$ cat src/rtl/dmem_pkg.sv
// rtl/dmem_pkg.sv - shared types and constants for the data-memory responder
package dmem_pkg;

  typedef enum logic [1:0] {
    IDLE   = 2'd0,
    ACCESS = 2'd1,
    RESP   = 2'd2
  } state_t;

  localparam int DEF_NUM_CORES = 4;
  localparam int DEF_DATA_W    = 16;
  localparam int DEF_ADDR_W    = 16;
  localparam int DEF_DEPTH     = 256;
  localparam int XACT_W        = 16;

  // Low bit of core idx's field inside a flattened per-core bus.
  function automatic int slice_lo(input int idx, input int width);
    return idx * width;
  endfunction

endpackage

$ cat src/rtl/dmem_responder_if.sv
// rtl/dmem_responder_if.sv - core-side data-memory bus shared by all cores
interface dmem_responder_if
  import dmem_pkg::*;
#(
  parameter int NUM_CORES = DEF_NUM_CORES,
  parameter int DATA_W    = DEF_DATA_W,
  parameter int ADDR_W    = DEF_ADDR_W
) ();

  logic [NUM_CORES-1:0]        req_valid;
  logic [NUM_CORES-1:0]        req_we;
  logic [NUM_CORES*ADDR_W-1:0] req_addr;
  logic [NUM_CORES*DATA_W-1:0] req_wdata;
  logic [NUM_CORES-1:0]        gnt;
  logic [NUM_CORES-1:0]        resp_valid;
  logic [DATA_W-1:0]           resp_rdata;
  logic                        busy;
  logic [XACT_W-1:0]           xact_count;

  modport master (
    output req_valid, req_we, req_addr, req_wdata,
    input  gnt, resp_valid, resp_rdata, busy, xact_count
  );

  modport slave (
    input  req_valid, req_we, req_addr, req_wdata,
    output gnt, resp_valid, resp_rdata, busy, xact_count
  );

endinterface

$ cat src/rtl/dmem_responder_rr_arbiter.sv
// rtl/dmem_responder_rr_arbiter.sv - combinational round-robin pick starting after last grant
module rr_arbiter #(
  parameter int N = 4
) (
  input  logic [N-1:0]         req,
  input  logic [$clog2(N)-1:0] last,
  output logic [N-1:0]         grant,
  output logic [$clog2(N)-1:0] grant_idx,
  output logic                 any
);

  localparam int IW = $clog2(N);

  logic [IW-1:0] cand;

  always_comb begin
    grant     = '0;
    grant_idx = '0;
    any       = 1'b0;
    cand      = '0;
    // k = N wraps back to last itself, so a lone requester always wins.
    for (int k = 1; k <= N; k++) begin
      cand = IW'((int'(last) + k) % N);
      if (!any && req[cand]) begin
        any         = 1'b1;
        grant[cand] = 1'b1;
        grant_idx   = cand;
      end
    end
  end

endmodule

$ cat src/rtl/dmem_responder.sv
// rtl/dmem_responder.sv - arbitrated single-port data memory shared by several cores
module dmem_responder
  import dmem_pkg::*;
#(
  parameter int NUM_CORES = DEF_NUM_CORES,
  parameter int DATA_W    = DEF_DATA_W,
  parameter int ADDR_W    = DEF_ADDR_W,
  parameter int DEPTH     = DEF_DEPTH
) (
  input  logic             clk,
  input  logic             rst_n,
  dmem_responder_if.slave  bus
);

  localparam int IDX_W = $clog2(DEPTH);
  localparam int CW    = $clog2(NUM_CORES);

  state_t               state, state_n;
  logic [CW-1:0]        last_grant;
  logic [CW-1:0]        win_q;
  logic                 we_q;
  logic [IDX_W-1:0]     idx_q;
  logic [DATA_W-1:0]    wdata_q;
  logic [NUM_CORES-1:0] win_oh;

  logic [NUM_CORES-1:0] arb_grant;
  logic [CW-1:0]        arb_idx;
  logic                 arb_any;

  logic [DATA_W-1:0]    mem [DEPTH];

  rr_arbiter #(.N(NUM_CORES)) u_arb (
    .req       (bus.req_valid),
    .last      (last_grant),
    .grant     (arb_grant),
    .grant_idx (arb_idx),
    .any       (arb_any)
  );

  always_ff @(posedge clk or negedge rst_n) begin
    if (!rst_n) begin
      state <= IDLE;
    end else begin
      state <= state_n;
    end
  end

  always_comb begin
    state_n = state;
    case (state)
      IDLE:    if (arb_any) state_n = ACCESS;
      ACCESS:  state_n = RESP;
      RESP:    state_n = IDLE;
      default: state_n = IDLE;
    endcase
  end

  always_comb begin
    win_oh        = '0;
    win_oh[win_q] = 1'b1;
  end

  always_ff @(posedge clk or negedge rst_n) begin
    if (!rst_n) begin
      bus.gnt        <= '0;
      bus.resp_valid <= '0;
      bus.resp_rdata <= '0;
      bus.busy       <= 1'b0;
      bus.xact_count <= '0;
      last_grant     <= CW'(NUM_CORES - 1);
      win_q          <= '0;
      we_q           <= 1'b0;
      idx_q          <= '0;
      wdata_q        <= '0;
    end else begin
      bus.gnt        <= '0;
      bus.resp_valid <= '0;
      bus.busy       <= (state_n != IDLE);
      case (state)
        IDLE: begin
          if (arb_any) begin
            win_q   <= arb_idx;
            we_q    <= bus.req_we[arb_idx];
            // Upper address bits are dropped: the RAM aliases modulo DEPTH.
            idx_q   <= bus.req_addr[slice_lo(int'(arb_idx), ADDR_W) +: IDX_W];
            wdata_q <= bus.req_wdata[slice_lo(int'(arb_idx), DATA_W) +: DATA_W];
            bus.gnt <= arb_grant;
          end
        end
        ACCESS: begin
          bus.resp_rdata <= we_q ? wdata_q : mem[idx_q];
          bus.resp_valid <= win_oh;
        end
        RESP: begin
          last_grant     <= win_q;
          bus.xact_count <= bus.xact_count + 1'b1;
        end
        default: ;
      endcase
    end
  end

  // Write only commits from ACCESS, so a reset during ACCESS leaves RAM untouched.
  always_ff @(posedge clk) begin
    if (state == ACCESS && we_q) begin
      mem[idx_q] <= wdata_q;
    end
  end

endmodule
$ cat src/flat_wrapper.sv
// flat-port wrapper written by rule: the top's interface ports become plain ports
module dmem_responder_flat import dmem_pkg::*;
#(
  parameter int NUM_CORES = DEF_NUM_CORES,
  parameter int DATA_W    = DEF_DATA_W,
  parameter int ADDR_W    = DEF_ADDR_W,
  parameter int DEPTH     = DEF_DEPTH
)
  (clk, rst_n, bus_req_valid, bus_req_we, bus_req_addr, bus_req_wdata, bus_gnt, bus_resp_valid, bus_resp_rdata, bus_busy, bus_xact_count);
  dmem_responder_if #(.NUM_CORES(NUM_CORES), .DATA_W(DATA_W), .ADDR_W(ADDR_W)) bus_i ();
  input  logic clk;
  input  logic rst_n;
  input wire logic [$bits(bus_i.req_valid)-1:0] bus_req_valid;
  input wire logic [$bits(bus_i.req_we)-1:0] bus_req_we;
  input wire logic [$bits(bus_i.req_addr)-1:0] bus_req_addr;
  input wire logic [$bits(bus_i.req_wdata)-1:0] bus_req_wdata;
  output wire logic [$bits(bus_i.gnt)-1:0] bus_gnt;
  output wire logic [$bits(bus_i.resp_valid)-1:0] bus_resp_valid;
  output wire logic [$bits(bus_i.resp_rdata)-1:0] bus_resp_rdata;
  output wire logic [$bits(bus_i.busy)-1:0] bus_busy;
  output wire logic [$bits(bus_i.xact_count)-1:0] bus_xact_count;
  assign bus_i.req_valid = bus_req_valid;
  assign bus_i.req_we = bus_req_we;
  assign bus_i.req_addr = bus_req_addr;
  assign bus_i.req_wdata = bus_req_wdata;
  assign bus_gnt = bus_i.gnt;
  assign bus_resp_valid = bus_i.resp_valid;
  assign bus_resp_rdata = bus_i.resp_rdata;
  assign bus_busy = bus_i.busy;
  assign bus_xact_count = bus_i.xact_count;
  dmem_responder #(.NUM_CORES(NUM_CORES), .DATA_W(DATA_W), .ADDR_W(ADDR_W), .DEPTH(DEPTH)) u_core (.clk(clk), .rst_n(rst_n), .bus(bus_i));
endmodule
$ cat config.mk
export PLATFORM = ihp-sg13g2
export DESIGN_NAME = dmem_responder_flat
export DESIGN_NICKNAME = d
export VERILOG_FILES = /design/src/rtl/dmem_pkg.sv /design/src/rtl/dmem_responder_if.sv /design/src/rtl/dmem_responder_rr_arbiter.sv /design/src/rtl/dmem_responder.sv /design/src/flat_wrapper.sv
export SDC_FILE = /design/constraint.sdc
export NUM_CORES = 2
export LEC_CHECK = 0
export BUFFER_PORTS_ARGS = -buffer_cell sg13g2_buf_4
export CORE_MARGIN = 24
export CORE_UTILIZATION = 50
export CTS_BUF_LIST = sg13g2_buf_8
export DETAILED_ROUTE_END_ITERATION = 8
export GPL_TIMING_DRIVEN = 1
export PLACE_DENSITY = 0.69
export SYNTH_ARGS = -nofsm -noshare
export SYNTH_HDL_FRONTEND = slang
export SYNTH_SLANG_ARGS = --single-unit
$ cat constraint.sdc
create_clock -name clk -period 2.1 [get_ports clk]
set_clock_uncertainty 0.05 [all_clocks]
set_input_delay 0.42 -clock clk [delete_from_list [all_inputs] [get_ports clk]]
set_output_delay 0.42 -clock clk [all_outputs]
set_load 0.005 [all_outputs]
==> run metrics <==
Post-DRT Antenna Nets 0; Syn Area/Cell 28.13 um^2; all-layer global routing usage 14.14%; Buffers on Ports 146; row count 223; IO Count 179; core area 0.7141 mm^2; Worst-path clk slew 0.04 ns; top cell type's share of synthesized area 56.86%; Area Overhead vs Synth 21.58%; via count 125.2k; failing checks max-fanout violations, negative setup slack; Vias/cell 6.343; CP Capture Type flip-flop; dpl hpwl 726600 um; max-fanout violation count 8; clock sinks 4168; fin crit period 2.385 ns; synth unique cells 41; initial core utilization 50.29%; area of the multi-input gates 0.1323 mm^2; Netlist Area Pre-Place 0.3591 mm^2; Critical Path Source Type flip-flop; Place WS -0.6777 ns; final worst slack -0.2853 ns; LEAKAGE 20750 nW; GP Congestion 0.6499; FMAX 0.4192 GHz; iteration count of the initial detailed-routing pass 6; Primary FF master, synth dfrbpq_1; Total Wirelength 910600 um; Die ar. 0.8019 mm^2; initial antenna violation count 34; Die Height 895.5 um; pin count of the biggest net entering global routing 17; final-report max-slew violation count 0; Layout Nets 19.84k; CP required 2.59 ns; Clock Path Buffers 5; Crit Path Category flip-flop to flip-flop; max-cap violations 0; TritonCTS Buffers 719; final setup fails 104; Mapped Cells 12.77k; RSZ-0062 raised after global routing true; Tap Cells 0; final hold vios 0; # fillers 32.59k; CTS Root Cell buf_8; outcome complete, but fails checks; grt ovf 0; Synth area leaders dfrbpq_1, mux2_1, mux4_1; hold_ws 0.1775 ns; crit path max fanout 7; maximum vdd ir drop 26.03 mV; worst min-delay path category primary input to flip-flop; first-pass GRT wire length 1233000 um; drt initial violations 9195; final worst path period share 113.6%; Residual DRC 0; post-DR wirelength/cell 46.13 um; Synth top cells by count dfrbpq_1, mux2_1, mux4_1; sequential area share after synthesis 56.86%; PwrDens 568.0 mW/mm^2; CTS tree built; chip width 895.5 um; CTS H-tree depth 7; Register Area 0.2042 mm^2; most common cell in the netlist dfrbpq_1; Worst slew margin 74.95%; arrival time worst endpoint 2.88 ns; FF+latch count, synth 4168; area leader, netlist dfrbpq_1; share of layout cells above drive strength 1 16.91%; worst slew pin tran 0.6282 ns; Warnings, synthesis 1; vias in the first global route 130.2k; Worst-Skew Late Latency 0.67 ns
per-stage QoR:
stage	std cells	power [W]	utilization, %	cell area [um^2]	TNS, ns
2_1_floorplan	16860	0.1709	-	388900	0
3_3_place_gp	18810	0.1975	57.88	413400	-344.33
3_5_place_dp	18820	0.1981	57.89	413400	-386.47
4_1_cts	19620	0.2454	60.71	433500	-81.55
5_1_grt	19710	0.2543	61.12	436500	-32.23
6_report	19740	0.2480	61.14	436600	-3.328
final timing paths:
kind	slack [ns]	from	cells past startpoint	to
setup reg to reg	-0.29	u_core.idx_q[0]	14	u_core.bus.resp_rdata[11]
max in group asynchronous	1.08	rst_n	4	u_core.bus.resp_rdata[6]
hold / removal	0.18	bus_req_addr[48]	3	u_core.idx_q[0]
min in group asynchronous	0.36	rst_n	2	u_core.wdata_q[14]
setup / recovery	-0.29	u_core.idx_q[0]	14	u_core.bus.resp_rdata[11]
hold reg to reg	0.23	u_core.bus.xact_count[15]	1	u_core.bus.xact_count[15]
layer usage:
| layer | GRT usage (%) | routed length [um] | share of wire, % | vias up |
|---|---|---|---|---|
| Metal2 | 30.41 | 415000 | 46 | 59340 |
| Metal5 | 0.5216 | 13790 | 1.5 | - |
| Metal4 | 1.756 | 57070 | 6.3 | 465 |
| Metal1 | - | - | - | 61210 |
| Metal3 | 24.41 | 424700 | 47 | 4182 |
logic make-up after synthesis:
logic type | Yosys count | share of synthesized area [%]
compound gates | 757 | 2.141
xor+xnor | 16 | 0.06467
buf+inv | 1537 | 6.449
flops | 4168 | 56.86
mux | 5059 | 31.47
other cells | 1 | 0.002021
simple gates | 1231 | 3.019
critical path, stage by stage, from the launching register on:
cell	delay, ns
dfrbpq_2	0.22
buf_16	0.10
buf_8	0.07
buf_8	0.06
buf_16	0.06
buf_16	0.07
buf_8	0.07
buf_16	0.07
mux4_1	0.32
and4_1	0.19
a221oi_1	0.21
nand2_1	0.20
a22oi_1	0.28
and4_1	0.20
a22oi_1	0.07
cell usage in the layout (no fill, tap or decap), types with 27 or more instances in the layout:
cell type	count
a221oi_1	60
o21ai_1	373
buf_16	176
buf_1	1257
buf_8	1494
mux4_1	1063
dfrbpq_1	4163
and2_1	52
nand2_1	516
antennanp	29
nand3_1	144
nand4_1	44
nand2b_1	94
buf_2	574
a21oi_1	59
buf_4	819
dlygate4sd3_1	41
nor3_1	27
nor2_1	31
and4_1	28
tiehi	4096
a22oi_1	230
nand2_2	159
mux2_1	3980
sequential cells by signal, summed over array words and instances (netlist names):
register / count
u_core.bus.xact_count: 16
u_core.mem: 4096
u_core.we_q: 1
u_core.bus.busy: 1
u_core.bus.resp_rdata: 16
u_core.bus.resp_valid: 4
u_core.bus.gnt: 4
u_core.win_q: 2
u_core.wdata_q: 16
u_core.state: 2
u_core.idx_q: 8
u_core.last_grant: 2
final cells by class:
class	instances	area share (%)
Tie cell	4096	6.809
Clock buffer	729	3.938
Multi-Input combinational cell	7063	30.30
Clock inverter	3	0.005402
Sequential cell	4168	46.77
Inverter	18	0.02618
Timing Repair Buffer	3632	12.12
Antenna cell	29	0.03615
what timing repair did:
action,in CTS,in global routing
gates resized for setup,232,292
setup buffers,43,95
endpoints found under the hold margin,33,0
setup endpoints to repair,3807,3322
pin swaps,69,125
hold buffers,41,0
report_power, final:
group          switching [W]  internal (W)  total (W)
logic                 0.0355        0.0413     0.0768
registers            0.00390         0.121      0.124
clock network         0.0211        0.0256     0.0468
Note: power is estimated with default switching activity, not from simulation.
